--- src/rtl/star_bound_mapper_pkg.sv ---
// Shared sizes, brightness threshold and FSM encoding
// for the star bounding-box mapper.
package star_bound_mapper_pkg;

  localparam int WIDTH     = 6;
  localparam int HEIGHT    = 6;
  localparam int X_SZ      = 3;
  localparam int Y_SZ      = 3;
  localparam int ADDR_SZ   = 6;
  localparam int COL_SZ    = 3;
  localparam int THRESHOLD = 0;
  localparam int CUR_SZ    = (X_SZ > Y_SZ) ? X_SZ : Y_SZ;

  typedef enum logic [3:0] {
    IDLE    = 4'd0,
    UP_RD   = 4'd1,
    UP_EV   = 4'd2,
    DN_RD   = 4'd3,
    DN_EV   = 4'd4,
    TB_DONE = 4'd5,
    LT_RD   = 4'd6,
    LT_EV   = 4'd7,
    RT_RD   = 4'd8,
    RT_EV   = 4'd9,
    LR_DONE = 4'd10
  } state_t;

  function automatic logic is_bright(
    input logic [COL_SZ-1:0] v
  );
    return v > COL_SZ'(THRESHOLD);
  endfunction

endpackage

--- src/rtl/star_bound_mapper_addr.sv ---
// Row-major pixel address: y*WIDTH + x, zero-extended,
// wrapped to the RAM address width.
module pixel_addr_calc #(
  parameter int WIDTH   = 6,
  parameter int X_SZ    = 3,
  parameter int Y_SZ    = 3,
  parameter int ADDR_SZ = 6
) (
  input  logic [X_SZ-1:0]    i_x,
  input  logic [Y_SZ-1:0]    i_y,
  output logic [ADDR_SZ-1:0] o_addr
);

  localparam logic [ADDR_SZ-1:0] W_L = ADDR_SZ'(WIDTH);

  logic [ADDR_SZ-1:0] w_x;
  logic [ADDR_SZ-1:0] w_y;

  assign w_x    = ADDR_SZ'(i_x);
  assign w_y    = ADDR_SZ'(i_y);
  assign o_addr = w_y * W_L + w_x;

endmodule

--- src/rtl/star_bound_mapper.sv ---
// Walks outward from a bright seed pixel to find the
// star's top/bottom rows and left/right columns.
module star_bound_mapper
  import star_bound_mapper_pkg::*;
(
  input  logic               clk,
  input  logic               resetn,
  input  logic               goMapRows,
  input  logic               goMapColumns,
  input  logic [X_SZ-1:0]    seedX,
  input  logic [Y_SZ-1:0]    seedY,
  input  logic [COL_SZ-1:0]  pixVal,
  output logic [ADDR_SZ-1:0] memAddr,
  output logic               topBottomFound,
  output logic               leftFound,
  output logic               rightFound,
  output logic [Y_SZ-1:0]    topY,
  output logic [Y_SZ-1:0]    botY,
  output logic [X_SZ-1:0]    leftX,
  output logic [X_SZ-1:0]    rightX,
  output logic               busy
);

  localparam logic [CUR_SZ-1:0] ONE  = CUR_SZ'(1);
  localparam logic [CUR_SZ-1:0] ZERO = CUR_SZ'(0);
  localparam logic [CUR_SZ-1:0] XMAX = CUR_SZ'(WIDTH - 1);
  localparam logic [CUR_SZ-1:0] YMAX = CUR_SZ'(HEIGHT - 1);

  state_t r_state, w_next;

  logic [CUR_SZ-1:0]  r_cur, w_cur;
  logic [X_SZ-1:0]    r_seedX, w_seedX;
  logic [Y_SZ-1:0]    r_seedY, w_seedY;
  logic [Y_SZ-1:0]    r_topY, w_topY;
  logic [Y_SZ-1:0]    r_botY, w_botY;
  logic [X_SZ-1:0]    r_leftX, w_leftX;
  logic [X_SZ-1:0]    r_rightX, w_rightX;
  logic [Y_SZ-1:0]    r_midY, w_midY;
  logic               r_tb, w_tb;
  logic               r_lf, w_lf;
  logic               r_rf, w_rf;
  logic [ADDR_SZ-1:0] r_addr;

  logic               w_probe;
  logic [X_SZ-1:0]    w_px;
  logic [Y_SZ-1:0]    w_py;
  logic [ADDR_SZ-1:0] w_addr;
  logic [Y_SZ:0]      w_sum;
  logic [Y_SZ-1:0]    w_mid;
  logic               w_row_scan;
  logic               w_col_scan;
  logic               w_abort;
  logic               w_bright;

  pixel_addr_calc #(
    .WIDTH   (WIDTH),
    .X_SZ    (X_SZ),
    .Y_SZ    (Y_SZ),
    .ADDR_SZ (ADDR_SZ)
  ) u_addr (
    .i_x    (w_px),
    .i_y    (w_py),
    .o_addr (w_addr)
  );

  assign w_sum    = {1'b0, r_topY} + {1'b0, r_botY};
  assign w_mid    = Y_SZ'(w_sum >> 1);
  assign w_bright = is_bright(pixVal);

  assign w_row_scan = (r_state == UP_RD) ||
                      (r_state == UP_EV) ||
                      (r_state == DN_RD) ||
                      (r_state == DN_EV);
  assign w_col_scan = (r_state == LT_RD) ||
                      (r_state == LT_EV) ||
                      (r_state == RT_RD) ||
                      (r_state == RT_EV);

  always_comb begin
    w_abort = 1'b0;
    unique case (1'b1)
      w_row_scan: w_abort = !goMapRows;
      w_col_scan: w_abort = !goMapColumns;
      default:    w_abort = 1'b0;
    endcase
  end

  always_comb begin
    w_next   = r_state;
    w_cur    = r_cur;
    w_seedX  = r_seedX;
    w_seedY  = r_seedY;
    w_topY   = r_topY;
    w_botY   = r_botY;
    w_leftX  = r_leftX;
    w_rightX = r_rightX;
    w_midY   = r_midY;
    w_tb     = r_tb;
    w_lf     = r_lf;
    w_rf     = r_rf;
    w_probe  = 1'b0;
    w_px     = r_seedX;
    w_py     = r_seedY;
    if (w_abort) begin
      w_next = IDLE;
      w_tb   = 1'b0;
      w_lf   = 1'b0;
      w_rf   = 1'b0;
    end else begin
      unique case (r_state)
        IDLE: begin
          w_tb = 1'b0;
          w_lf = 1'b0;
          w_rf = 1'b0;
          if (goMapRows) begin
            w_seedX = seedX;
            w_seedY = seedY;
            w_cur   = CUR_SZ'(seedY);
            w_next  = UP_RD;
          end else if (goMapColumns) begin
            w_midY = w_mid;
            w_cur  = CUR_SZ'(r_seedX);
            w_next = LT_RD;
          end
        end
        UP_RD: begin
          if (r_cur == ZERO) begin
            w_topY = '0;
            w_cur  = CUR_SZ'(r_seedY);
            w_next = DN_RD;
          end else begin
            w_probe = 1'b1;
            w_py    = Y_SZ'(r_cur - ONE);
            w_next  = UP_EV;
          end
        end
        UP_EV: begin
          if (w_bright) begin
            w_cur  = r_cur - ONE;
            w_next = UP_RD;
          end else begin
            w_topY = Y_SZ'(r_cur);
            w_cur  = CUR_SZ'(r_seedY);
            w_next = DN_RD;
          end
        end
        DN_RD: begin
          if (r_cur == YMAX) begin
            w_botY = Y_SZ'(r_cur);
            w_next = TB_DONE;
          end else begin
            w_probe = 1'b1;
            w_py    = Y_SZ'(r_cur + ONE);
            w_next  = DN_EV;
          end
        end
        DN_EV: begin
          if (w_bright) begin
            w_cur  = r_cur + ONE;
            w_next = DN_RD;
          end else begin
            w_botY = Y_SZ'(r_cur);
            w_next = TB_DONE;
          end
        end
        TB_DONE: begin
          w_tb = goMapRows;
          if (!goMapRows) w_next = IDLE;
        end
        LT_RD: begin
          if (r_cur == ZERO) begin
            w_leftX = '0;
            w_lf    = 1'b1;
            w_cur   = CUR_SZ'(r_seedX);
            w_next  = RT_RD;
          end else begin
            w_probe = 1'b1;
            w_px    = X_SZ'(r_cur - ONE);
            w_py    = r_midY;
            w_next  = LT_EV;
          end
        end
        LT_EV: begin
          if (w_bright) begin
            w_cur  = r_cur - ONE;
            w_next = LT_RD;
          end else begin
            w_leftX = X_SZ'(r_cur);
            w_lf    = 1'b1;
            w_cur   = CUR_SZ'(r_seedX);
            w_next  = RT_RD;
          end
        end
        RT_RD: begin
          if (r_cur == XMAX) begin
            w_rightX = X_SZ'(r_cur);
            w_next   = LR_DONE;
          end else begin
            w_probe = 1'b1;
            w_px    = X_SZ'(r_cur + ONE);
            w_py    = r_midY;
            w_next  = RT_EV;
          end
        end
        RT_EV: begin
          if (w_bright) begin
            w_cur  = r_cur + ONE;
            w_next = RT_RD;
          end else begin
            w_rightX = X_SZ'(r_cur);
            w_next   = LR_DONE;
          end
        end
        LR_DONE: begin
          w_lf = goMapColumns;
          w_rf = goMapColumns;
          if (!goMapColumns) w_next = IDLE;
        end
        default: w_next = IDLE;
      endcase
    end
  end

  // Address only moves on a real probe; bound checks hold it.
  assign memAddr = w_probe ? w_addr : r_addr;

  always_ff @(posedge clk) begin
    if (!resetn) begin
      r_state  <= IDLE;
      r_cur    <= '0;
      r_seedX  <= '0;
      r_seedY  <= '0;
      r_topY   <= '0;
      r_botY   <= '0;
      r_leftX  <= '0;
      r_rightX <= '0;
      r_midY   <= '0;
      r_tb     <= 1'b0;
      r_lf     <= 1'b0;
      r_rf     <= 1'b0;
      r_addr   <= '0;
    end else begin
      r_state  <= w_next;
      r_cur    <= w_cur;
      r_seedX  <= w_seedX;
      r_seedY  <= w_seedY;
      r_topY   <= w_topY;
      r_botY   <= w_botY;
      r_leftX  <= w_leftX;
      r_rightX <= w_rightX;
      r_midY   <= w_midY;
      r_tb     <= w_tb;
      r_lf     <= w_lf;
      r_rf     <= w_rf;
      r_addr   <= memAddr;
    end
  end

  assign topBottomFound = r_tb;
  assign leftFound      = r_lf;
  assign rightFound     = r_rf;
  assign topY           = r_topY;
  assign botY           = r_botY;
  assign leftX          = r_leftX;
  assign rightX         = r_rightX;
  assign busy           = (r_state != IDLE) &&
                          (r_state != TB_DONE) &&
                          (r_state != LR_DONE);

endmodule

--- config.mk ---
export PLATFORM = asap7
export DESIGN_NAME = star_bound_mapper
export DESIGN_NICKNAME = d
export VERILOG_FILES = /design/src/rtl/star_bound_mapper_pkg.sv /design/src/rtl/star_bound_mapper_addr.sv /design/src/rtl/star_bound_mapper.sv
export SDC_FILE = /design/constraint.sdc
export NUM_CORES = 1
export LEC_CHECK = 0
export ABC_AREA = 0
export BUFFER_PORTS_ARGS = -buffer_cell BUFx2_ASAP7_75t_R
export CORE_MARGIN = 1
export CORE_UTILIZATION = 30
export CORNER = TC
export DETAILED_ROUTE_END_ITERATION = 8
export PLACE_DENSITY = 0.57
export SYNTH_ARGS = -nofsm -noshare
export SYNTH_HDL_FRONTEND = slang
export SYNTH_SLANG_ARGS = --single-unit
--- constraint.sdc ---
# times in ps, capacitances in fF
create_clock -name clk -period 580 [get_ports clk]
set_clock_uncertainty 10 [all_clocks]
set_input_delay 58 -clock clk [delete_from_list [all_inputs] [get_ports clk]]
set_output_delay 58 -clock clk [all_outputs]
set_load 0.5 [all_outputs]
[Yosys cells after proc, flatten, opt, wreduce, memory -nomap -nowiden]
Index checks and enable logic that the tools add are counted.
Storage, ports and cells
  flip-flop bits (word level): 37
  logic and storage cells: 130
  input port bits: 13
  output and inout bits: 22
Operators by class
  reduce and logical (&&, ||, !) cells: 34
  muxes and demuxes: 49
  equal/unequal tests: 25
  add/subtract/negate cells: 4
  $mul: 1
  $lt $le $gt $ge: 1
  bitwise operators: 3
Operator list (count)
  3-bit two-way mux: 19
  4-bit one-hot mux with 11 select lines: 1
  3-bit one-hot mux with 2 select lines: 5
  4-bit two-way mux: 6
  4-bit AND reduction: 5
  3-bit one-hot mux with 6 select lines: 1
  4-bit by 3-bit == test with 1-bit output, second input constant: 4
  4-bit == test, second input constant: 3
  2-bit inequality test, second input constant: 6
  3-bit one-hot mux with 4 select lines: 1
  2-bit nonzero test: 6
  2-bit by 1-bit inequality test with 1-bit output, second input constant: 5
  3-bit AND reduction: 3
  4-bit by 2-bit == test with 1-bit output, second input constant: 2
  1-bit one-hot mux with 2 select lines: 4
  4-bit nonzero test: 2
  2-bit OR reduction: 4
  1-bit two-way mux: 7
  6-bit by 3-bit adder with 6-bit output: 1
  1-bit logical OR: 6
  2-bit two-way mux: 3
  6-bit two-way mux: 1
  6-bit AND reduction: 1
  6-bit nonzero test: 1
  16 further kinds: 20

[Logic depth before layout (Yosys ltp)]
Gate-level depths: netlist of run 1.
  depth after elaboration: 9
  gate-level depth with buffers: 15
  gate-level depth less buffers: 13

[Hierarchy]
A second synthesis of run 1 with hierarchy kept.
Unflattened totals
  cells, all modules: 352
  area, all modules: 40.882 um^2
Modules (own cells, without submodules)
  star_bound_mapper: cells each 337, instances 1, area each 39.147 um^2
  pixel_addr_calc: cells each 15, instances 1, area each 1.735 um^2

[Least setup slack after synthesis of run 1]
No wires, ideal clock.
  path type: register to output
  start point: reg r_state[3]
  end point: out memAddr[4]
  cell stages (with the launch flop): 15
  buffers on the path: 1
  path slack: 37.6 ps
  arrival: 474.4 ps
  cells stage by stage: DFFHQNx1 -> INVx1 -> OR4x1 -> AO21x1 -> OA211x2 -> BUFx6f -> AO21x1 -> NAND2x1 -> XNOR2x2 -> FAx1 -> INVx1 -> AO21x1 -> OA211x2 -> OA21x2 -> OA21x2
Between the ends
  longest elaborated chain between the ends: 9
  elaborated cells between the ends (all ways): 26
  those cells by class: add/sub (1); mul (1); eq/ne (8); mux (8); reduce/logical (8)
RTL lines
  from (decl): RTL line star_bound_mapper.sv:29  | state_t r_state, w_next;
  from (signal assigned): RTL line star_bound_mapper.sv:243  | r_state <= w_next;
  4-bit by 3-bit == test with 1-bit output, or another cell as far along: RTL line star_bound_mapper.sv:74, star_bound_mapper.sv:110
  1-bit logical OR (on tied branches): RTL line star_bound_mapper.sv:74, star_bound_mapper.sv:70
  1-bit logical OR (on tied branches): RTL line star_bound_mapper.sv:75, star_bound_mapper.sv:71
  1-bit logical OR (on tied branches): RTL line star_bound_mapper.sv:76, star_bound_mapper.sv:72
  1-bit one-hot mux with 2 select lines: RTL line star_bound_mapper.sv:81  | unique case (1'b1)
  3-bit two-way mux: RTL line star_bound_mapper.sv:104  | if (w_abort) begin
  3-bit by 2-bit multiplier with 5-bit output: RTL line star_bound_mapper_addr.sv:21  | assign o_addr = w_y * W_L + w_x;
  6-bit by 3-bit adder with 6-bit output: RTL line star_bound_mapper_addr.sv:21
  6-bit two-way mux (*): RTL line star_bound_mapper.sv:225  | assign memAddr = w_probe ? w_addr : r_addr;
  to (decl): RTL line star_bound_mapper.sv:13  | output logic [ADDR_SZ-1:0] memAddr,
Every way passes the cells marked *; elsewhere a longest branch is shown, timed or not.

[Worst setup path in the final report of run 1]
  start point: reg r_state[2]
  end point: out memAddr[4]
Same word-level chain as after synthesis.

==> results of run 1 <==
## worst paths after layout
| path | from | endpoint | slack, ps | cells past startpoint |
|---|---|---|---|---|
| worst max-delay path | r_state[2]$_SDFFE_PP0P_ | memAddr[4] | -20 | 14 |
| worst min-delay path | seedX[2] | r_seedX[2]$_SDFFE_PN0P_ | 20 | 2 |
| worst max register to register | r_state[2]$_SDFFE_PP0P_ | r_addr[3]$_SDFF_PN0_ | 94 | 13 |
| worst min register to register | leftX[0]$_SDFFE_PN0P_ | leftX[0]$_SDFFE_PN0P_ | 57 | 2 |
## sequential cells by signal, indices dropped and copies added, names as in the netlist
name / cells
botY: 3
leftFound: 1
leftX: 3
r_addr: 6
r_cur: 3
r_midY: 3
r_seedX: 3
r_seedY: 3
r_state: 4
rightFound: 1
rightX: 3
topBottomFound: 1
topY: 3
## cell families (layout without fill, tap and decap cells)
kind of cell,after synthesis,after routing,share of synthesized area
and+or+nand+nor,135,135,0.302
AOI/OAI and AO/OA,115,115,0.315
buffers and inverters,63,117,0.0874
DFF,37,37,0.265
xor gates and xnor gates,4,4,0.0158
adders and majority gates,3,3,0.0150
## critical path, cell delays in order, from the launching register on
cell and delay [ps]:
DFFHQNx1 64, BUFx3 29, OR4x1 49, OR4x1 52, AND2x2 28, AO21x1 28
NAND2x1 19, XNOR2x2 40, FAx1 26, INVx1 17, AO21x1 24, OA211x2 30
OA21x2 25, OA21x2 24, BUFx3 17
## Yosys cell counts, drive strengths merged (5+ instances only)
master and n:
AND2 21, AND3 17, AND4 8, AO21 25, AOI21 8, BUF 21, DFFHQN 37, INV 42
NAND2 31, NOR2 18, OA21 27, OA211 27, OAI21 8, OR3 26, OR4 5
## what timing repair did
action | in CTS | in global routing
pin swaps | 8 | 4
endpoints found under the setup margin | 3 | 3
setup buffers | 9 | 4
cloned | 1 | 0
resized for setup | 4 | 5
## routing by layer
metal,track usage,vias up,share of wire
M2,0.153,1807,0.40
M1,-,1362,-
M3,0.132,194,0.49
M6,0,0,0
M4,0.0206,25,0.090
M5,0.0176,0,0.024
M7,0,-,0
## power by group
part | leakage [nW] | internal [mW] | total [mW] | switching, mW
Clock | 1.28 | 0.0316 | 0.0574 | 0.0258
Combinational | 37.4 | 0.164 | 0.333 | 0.169
Sequential | 8.22 | 0.110 | 0.125 | 0.0156
Total | 46.9 | 0.306 | 0.516 | 0.210
## through the flow
stage,instances,power [mW]
after floorplan,357,0.387
after CTS,491,0.510
after global placement,473,0.442
final,495,0.516
after global routing,495,0.538
after detailed placement,473,0.442
## final cells by class
type / instances / area, um^2 / share of cell area
tap: 84 / 2.45 / 0.0509
timing repair buffer: 67 / 5.51 / 0.115
sequential: 37 / 10.8 / 0.224
clock buffer: 8 / 0.991 / 0.0206
inverter: 42 / 1.88 / 0.0391
multi-input combinational: 257 / 26.5 / 0.550
==> summary.md, run 1 <==
| Metric | Value |
|---|---|
| FP Rows | `42` |
| Failing checks | `setup timing` |
| M3 routed WL | `~470 um` |
| Mapped Nets | `373` |
| Syn avg cell area | `~0.11 um^2` |
| Finish-stage setup viols | `2` |
| Vias in the first global route | `3211` |
| Crit-path max FO | `5` |
| Final Cycle Share | `1.03` |
| Outcome | `complete, but fails checks` |
| Die area | `between 150 and 200 um^2` |
| Post-route DRC | `0` |
| Slew Limit Fails | `0` |
| Final Hold Viols | `0` |
| Gr usage total | `0.0667` |
| CTS Buf Count | `5` |
| Final ANT Viol Nets | `0` |
| # clock sinks | `37` |
| Die height | `13.7 um` |
| DP Wirelength | `between 700 and 800 um` |
| Crit Path Category | `reg2out` |
| Register area share after synthesis | `0.265` |
| ANT cells | `0` |
| Prevailing post-synth register cell | `DFFHQNx1` |
| Most frequent cells in the layout | `39 x INVx1, 37 x DFFHQNx1, 33 x BUFx2, 33 x BUFx3, 31 x NAND2x1` |
| Ys async rst share | `0` |
| Library cells used by synthesis | `35` |
| Vias/cell | `around 6.8` |
| Cell area after synthesis | `between 40 and 50 um^2` |
| I/O Buffers | `34` |
| Setup ws final | `-19.6 ps` |
| Synth top area share | `0.265` |
| Final core occ | `0.365` |
| Startpoint Class | `flop` |
| Largest cells by area after synthesis | `DFFHQNx1 26%, OA211x2 7.7%, OA21x2 6.8%` |
| Fin nets | `around 430` |
| Area after DPL | `between 40 and 50 um^2` |
| Clk buf depth | `2` |
| Clk Latency, worst-skew pair | `around 57 ps` |
| WL M2 | `about 380 um` |
| Largest net degree at the start of global routing | `27` |
| Final Critical Period | `between 500 and 600 ps` |
| Vias | `roughly 3400` |
| Pwr Density | `~11000 nW/um^2` |
| Core footprint | `between 100 and 150 um^2` |
| Max transition margin | `0.662` |
| Unrepaired setup endpoints after global routing | `true` |
| Drt first pass iters | `4` |
| Area grow syn2layout | `18.1%` |
| Commonest non-fill, non-tap cell in the layout | `INVx1` |
| Finished Cell Area | `48.1 um^2` |
| YS warnings | `1` |
| Htree depth | `2` |
| # Max-Cap Violations | `0` |
| Setup TNS | `-38.3 ps` |
| Final wirelength | `968 um` |
| Crit path DAT | `532 ps` |
| M4 routed WL | `87 um` |
| CTS clock-pin slew for the worst setup and hold paths | `between 20 and 25 ps` |
| Synth Register Bits | `37` |
| GRT overflow | `0` |
| Worst setup slack after placement | `slightly below 20 ps` |
| Final Wtd Congestion | `just under 0.6` |
| Share of layout cells above drive strength 1 | `0.411` |
| Lkg Pwr | `around 47 nW` |
| Chip Width | `between 10 and 15 um` |
| Syn Inst Count | `357` |
| Hold_buf cts | `0` |
| CP required | `512 ps` |
| Clock root cell | `BUFx4` |
| F_max | `1.67 GHz` |
| CTS tree | `built` |
| Measured slew at the worst slew-check pin | `108 ps` |
| DRC marker count from the first detailed-route iteration | `60` |
| Filler Cell Count | `a little under 700` |
| Crit end category | `output pin` |
| Hold Slack | `20.2 ps` |
| Initial core utilization | `0.309` |
| Peak supply drop | `roughly 1.7 mV` |
| Dominant cell type by area after synthesis | `DFFHQNx1` |
| # IOs | `35` |
| Hold Path Class | `in2reg` |
| Post-DR wirelength/cell | `between 1.5 and 2 um` |
| First-pass GRT wire length | `roughly 1.6 mm` |
(Power assumes the default switching activity.)
==> inputs of run 2 (changes only) <==
- ABC_AREA: 0 -> 1
==> summary.md, run 2 <==
| Metric | Value |
|---|---|
| Synth Register Bits | `37` |
| Initial core utilization | `0.310` |
| CP Depth | `17` |
| Syn avg cell area | `roughly 0.12 um^2` |
| Drt first pass iters | `4` |
| Final core occ | `0.369` |
| Family with the most delay on the worst path | `simple AND/OR/NAND/NOR gates` |
| Final Critical Period | `572 ps` |
| Post-DR wirelength/cell | `approximately 1.9 um` |
| Vias/cell | `~6.5` |
| Flop pwr share | `0.256` |
| First-pass GRT wire length | `roughly 1.4 mm` |
| CP max stage cell | `DFFHQNx2` |
| R2r endpoint | `r_addr[3]$_SDFF_PN0_` |
| Clk Latency, worst-skew pair | `approximately 58 ps` |
| Crit path DAT | `between 500 and 600 ps` |
| ANT cells | `0` |
| Clock root cell | `BUFx4` |
| Commonest cells in the netlist | `53 x INVx1, 43 x NAND2x1, 37 x DFFHQNx1` |
| Crit-path max FO | `4` |
| Post-Place Cells | `about 470` |
| Dominant cell type by area after synthesis | `DFFHQNx1` |
| Max transition margin | `0.714` |
| Crit Path Category | `reg2out` |
| YS warnings | `1` |
| P_sw | `approximately 240 uW` |
| Die height | `13.7 um` |
| Final wirelength | `917 um` |
| FF-to-FF Start | `r_state[0]$_SDFFE_PP0P_` |
| # Max-Cap Violations | `0` |
| Reg2Reg Depth | `17` |
| Mapped Nets | `between 300 and 400` |
| GRT overflow | `0` |
| Register area share after synthesis | `0.264` |
| Startpoint Class | `flop` |
| # clock sinks | `37` |
| Crit end category | `output pin` |
| CTS clock-pin slew for the worst setup and hold paths | `between 20 and 25 ps` |
| CP max stage delay | `78 ps` |
| Final Wtd Congestion | `0.633` |
| Outcome | `completed` |
| CTS tree | `built` |
| DP Wirelength | `~740 um` |
| CP bufs+invs | `3` |
| Pint | `between 200 and 300 uW` |
| Storage cell area | `~11 um^2` |
| Vias | `3199` |
| Final ANT Viol Nets | `0` |
| CP cell instances | `BUFx3, NOR2x2, NAND2x2, NAND2x1, OAI21x1, NAND3x1, NAND2x1, OAI21x1, XNOR2x2, FAx1, INVx1, NAND3x1, NAND2x1, NOR2x1, OAI21x1, NAND2x1, BUFx3` |
| Most frequent cells in the layout | `52 x INVx1, 38 x NAND2x1, 34 x BUFx2` |
| Sw Ratio | `0.466` |
| Reg2reg setup slack | `110 ps` |
| Final Cycle Share | `0.986` |
| Clk buf depth | `2` |
| CP startpoint | `r_state[0]$_SDFFE_PP0P_` |
| Grt M4 use | `0.0200` |
| M2 usage | `0.140` |
| Clock share of power | `0.092` |
| GRT busiest layer | `M2` |
| Cell with the most instances after synthesis | `INVx1` |
| Post-route DRC | `0` |
| FP Rows | `42` |
| Hold Path Class | `in2reg` |
| CP required | `512 ps` |
| Measured slew at the worst slew-check pin | `91.4 ps` |
| GRT M3 Usage | `0.125` |
| Synth top area share | `0.264` |
| Share of layout cells above drive strength 1 | `0.381` |
| Largest net degree at the start of global routing | `26` |
| Final cell count without fillers | `a little under 500` |
| CTS Buf Count | `5` |
| Largest cells by area after synthesis | `DFFHQNx1 26%, NAND2x1 9.2%, AOI21x1 6.9%` |
| Gr usage total | `0.0618` |
| Filler Cell Count | `about 660` |
| Largest registers | `r_addr: 6 flops, r_state: 4 flops` |
| I/O Buffers | `34` |
| Ys async rst share | `0` |
| Peak supply drop | `between 1.5 and 2 mV` |
| Commonest non-fill, non-tap cell in the layout | `INVx1` |
| Slew Limit Fails | `0` |
| # IOs | `35` |
| Combinational power share | `0.652` |
| Worst setup path end | `memAddr[3]` |
| Lkg Pwr | `46.1 nW` |
| DRC marker count from the first detailed-route iteration | `78` |
| Cell area after synthesis | `40.8 um^2` |
| Library cells used by synthesis | `37` |
| Biggest register | `r_addr` |
| Multi-input logic area | `26.7 um^2` |
| Core footprint | `~130 um^2` |
| Tot Pwr | `between 500 and 600 uW` |
| Finished Cell Area | `approximately 49 um^2` |
| Unrepaired setup endpoints after global routing | `true` |
| Finish-stage setup viols | `0` |
| Syn Inst Count | `around 350` |
| Setup TNS | `0 ps` |
| Final Hold Viols | `0` |
| Prevailing post-synth register cell | `DFFHQNx1` |
| F_max | `roughly 1.7 GHz` |
| Area grow syn2layout | `18.9%` |
| Chip Width | `~14 um` |
| Hold_buf cts | `0` |
| Fin nets | `~420` |
| CP dominant cell by count | `NAND2x1` |
| Die area | `roughly 190 um^2` |
| Area after DPL | `about 45 um^2` |
| Pwr Density | `between 10000 and 15000 nW/um^2` |
| Vias in the first global route | `2914` |
| Max reg flops | `6` |
| Htree depth | `2` |
[run 2: cell count changes after synthesis, moves of 7 or more]
cell / previous run / this run
NAND2x2: 0 / 8
INVx1: 41 / 53
BUFx2: 17 / 3
AND3x1: 17 / 6
AND4x1: 8 / 1
OR3x1: 26 / 12
OA211x2: 27 / 20
OA21x2: 27 / 12
AOI21x1: 8 / 24
NOR2x2: 0 / 9
NAND2x1: 31 / 43
NOR2x1: 18 / 28
[run 2: logic make-up (layout without fill, tap and decap cells)]
family,count (synthesis),count (layout),share of synthesized area
adders and majority gates,3,3,0.0150
buffers and inverters,70,126,0.0911
AOI/OAI and AO/OA,104,104,0.278
and+or+nand+nor,137,137,0.344
DFF,37,37,0.264
xor gates and xnor gates,2,2,0.00786
[run 2: how the worst min path moves through the flow]
stage / depth (start not counted) / slack (ps) / to / start
finish: 2 / 10 / r_seedX[0]$_SDFFE_PN0P_ / seedX[0]
global route: 2 / 8 / r_seedX[2]$_SDFFE_PN0P_ / seedX[2]
CTS: 2 / 9 / r_seedX[0]$_SDFFE_PN0P_ / seedX[0]
detailed placement: 2 / 57 / r_addr[0]$_SDFF_PN0_ / r_addr[0]$_SDFF_PN0_
global placement: 2 / 57 / r_addr[5]$_SDFF_PN0_ / r_addr[5]$_SDFF_PN0_
floorplan: 2 / 55 / r_addr[4]$_SDFF_PN0_ / r_addr[4]$_SDFF_PN0_
[run 2: final cells by class]
| cell class | instances | share of cell area |
|---|---|---|
| Clock inverter | 2 | 0.00360 |
| Timing Repair Buffer | 55 | 0.0964 |
| Sequential cell | 37 | 0.224 |
| Multi-Input combinational cell | 246 | 0.550 |
| Tap cell | 84 | 0.0505 |
| Clock buffer | 6 | 0.0120 |
| Inverter | 63 | 0.0634 |
[run 2: power groups by stage]
stage	registers [mW]	logic, mW	clock network [mW]
final	0.130	0.330	0.0468
after global routing	0.131	0.345	0.0505
after CTS	0.131	0.321	0.0479
after detailed placement	0.136	0.300	0
after global placement	0.136	0.300	0
after floorplan	0.129	0.264	0
[run 2: metal layers]
metal	wire [um]	up-vias
M5	20	2
M3	440	178
M6	1	0
M2	363	1734
M1	-	1262
M4	91	23
M7	0	-
[run 2: timing repair]
action	in CTS	in global routing
pin swaps	8	16
resized for setup	7	10
cloned	0	0
setup buffers	13	6
setup endpoints to repair	2	2
[run 2: metrics by stage]
step	hold slack, ps	worst slack, ps
floorplan	54.8	76.0
global placement	56.7	41.1
detailed placement	57.1	31.2
CTS	9.49	1.32
global route	7.82	-8.44
finish	9.88	8.40
==> inputs of run 3 (changes only) <==
- BUFFER_PORTS_ARGS: -buffer_cell BUFx2_ASAP7_75t_R -> -buffer_cell BUFx3_ASAP7_75t_R
- clock period: 580 -> 565 ps (I/O delays scaled with it)
==> summary.md, run 3 (same netlist as run 2, synthesis figures left out) <==
| Metric | Value |
|---|---|
| Sw Ratio | `0.454` |
| Peak supply drop | `1.85 mV` |
| Final ANT Viol Nets | `0` |
| Area grow syn2layout | `21.8%` |
| Commonest non-fill, non-tap cell in the layout | `BUFx3` |
| Htree depth | `2` |
| Drt first pass iters | `4` |
| Filler Cell Count | `660` |
| Final core occ | `0.377` |
| CP dominant cell by count | `NAND2x1` |
| Core footprint | `approximately 130 um^2` |
| # Max-Cap Violations | `0` |
| Initial core utilization | `0.310` |
| Final wirelength | `around 960 um` |
| Biggest register | `r_addr` |
| DP Wirelength | `between 700 and 800 um` |
| Hold_buf cts | `0` |
| Crit path DAT | `505 ps` |
| Slew Limit Fails | `0` |
| DRC marker count from the first detailed-route iteration | `slightly below 60` |
| Failing checks | `setup timing` |
| Gr usage total | `0.0661` |
| Flop pwr share | `0.243` |
| F_max | `1.75 GHz` |
| Multi-input logic area | `about 27 um^2` |
| Crit-path max FO | `5` |
| First-pass GRT wire length | `between 1 and 1.5 mm` |
| Pint | `298 uW` |
| Clock root cell | `BUFx4` |
| Largest net degree at the start of global routing | `26` |
| Storage cell area | `between 10 and 15 um^2` |
| Lkg Pwr | `48.6 nW` |
| Max reg flops | `6` |
| Final Hold Viols | `0` |
| Clk Latency, worst-skew pair | `slightly below 60 ps` |
| Max transition margin | `0.722` |
| Combinational power share | `0.668` |
| Die area | `about 190 um^2` |
| CTS tree | `built` |
| I/O Buffers | `34` |
| CP required | `around 500 ps` |
| Chip Width | `13.7 um` |
| FP Rows | `42` |
| Largest registers | `r_addr: 6 flops, r_state: 4 flops` |
| Unrepaired setup endpoints after global routing | `true` |
| Clock share of power | `0.090` |
| Measured slew at the worst slew-check pin | `between 80 and 90 ps` |
| Final Cycle Share | `1.01` |
| CP max stage delay | `~85 ps` |
| Most frequent cells in the layout | `62 x BUFx3, 52 x INVx1, 39 x NAND2x1` |
| Finish-stage setup viols | `1` |
| Worst setup slack after placement | `about 28 ps` |
| Final cell count without fillers | `approximately 500` |
| Final Wtd Congestion | `around 0.64` |
| Fin nets | `434` |
| Outcome | `complete, but fails checks` |
| CP cell instances | `NAND2x2, NOR2x2, NAND2x2, NAND2x1, BUFx3, OAI21x1, NAND3x1, AOI21x1, XNOR2x2, FAx1, INVx1, NAND3x1, NAND2x1, NOR2x1, OAI21x1, NAND2x1, BUFx3` |
| Vias/cell | `between 6 and 7` |
| # clock sinks | `37` |
| Hold Slack | `slightly above 8 ps` |
| Pwr Density | `between 10000 and 15000 nW/um^2` |
| Vias in the first global route | `3038` |
| Clk buf depth | `2` |
| P_sw | `roughly 250 uW` |
| Share of layout cells above drive strength 1 | `0.394` |
| Post-route DRC | `0` |
| # IOs | `35` |
| Startpoint Class | `flop` |
| Final Critical Period | `571 ps` |
| Setup ws final | `-6.17 ps` |
| CTS Buf Count | `5` |
| ANT cells | `0` |
| Vias | `3179` |
| Post-Place Cells | `~470` |
| Crit Path Category | `reg2out` |
| GRT overflow | `0` |
| CTS clock-pin slew for the worst setup and hold paths | `between 20 and 25 ps` |
| Crit end category | `output pin` |
| Post-DR wirelength/cell | `~1.9 um` |
| CP max stage cell | `DFFHQNx2` |
| Hold Path Class | `in2reg` |
| Die height | `about 14 um` |
## run 3: final cells by class
type,instances,area share
inverter,63,0.0619
multi-input combinational,246,0.536
clock inverter,1,0.00147
clock buffer,7,0.0141
tap,84,0.0493
timing repair buffer,65,0.118
sequential,37,0.219
## run 3: final timing paths
| path | startpoint | depth (start not counted) | to | slack (ps) |
|---|---|---|---|---|
| worst max-delay path | r_state[3]$_SDFFE_PP0P_ | 17 | memAddr[3] | -6 |
| worst min-delay path | seedX[1] | 2 | r_seedX[1]$_SDFFE_PN0P_ | 8 |
| worst max register to register | r_state[3]$_SDFFE_PP0P_ | 16 | r_addr[3]$_SDFF_PN0_ | 111 |
| worst min register to register | r_addr[5]$_SDFF_PN0_ | 2 | r_addr[5]$_SDFF_PN0_ | 57 |
## run 3: repair_timing
action,CTS,global route
setup endpoints to repair,2,2
endpoints found under the hold margin,0,0
gates cloned,0,0
resized for setup,12,4
setup buffers,18,9
pin swaps,12,6
## run 3: power by group through the flow
stage / registers [mW] / clock network [mW] / logic (mW)
2_1_floorplan: 0.132 / 0 / 0.271
3_3_place_gp: 0.139 / 0 / 0.318
3_5_place_dp: 0.140 / 0 / 0.318
4_1_cts: 0.132 / 0.0506 / 0.352
5_1_grt: 0.134 / 0.0535 / 0.380
6_report: 0.133 / 0.0489 / 0.365
## run 3: metal layers
metal	vias up	global-route usage	wire length, um
M5	0	0.0255	35
M2	1677	0.147	380
M6	0	0	0
M4	30	0.0218	82
M1	1282	-	-
M7	-	0	0
M3	190	0.129	458
## run 3: through the flow
step,setup TNS [ps],cell area (um^2),power [mW]
6_report,-6.17,49.7,0.546
2_1_floorplan,0,40.8,0.403
3_3_place_gp,0,45.9,0.457
5_1_grt,-43.6,49.7,0.568
3_5_place_dp,0,45.9,0.458
4_1_cts,-5.75,48.7,0.534
## run 3: critical path, delay by kind of cell (launching register included)
family                     cells  cell delay [ps]
AOI/OAI and AO/OA              3               46
xor gates and xnor gates       1               41
adders and majority gates      1               38
buffers and inverters          3               60
DFF                            1               85
and+or+nand+nor                9              173
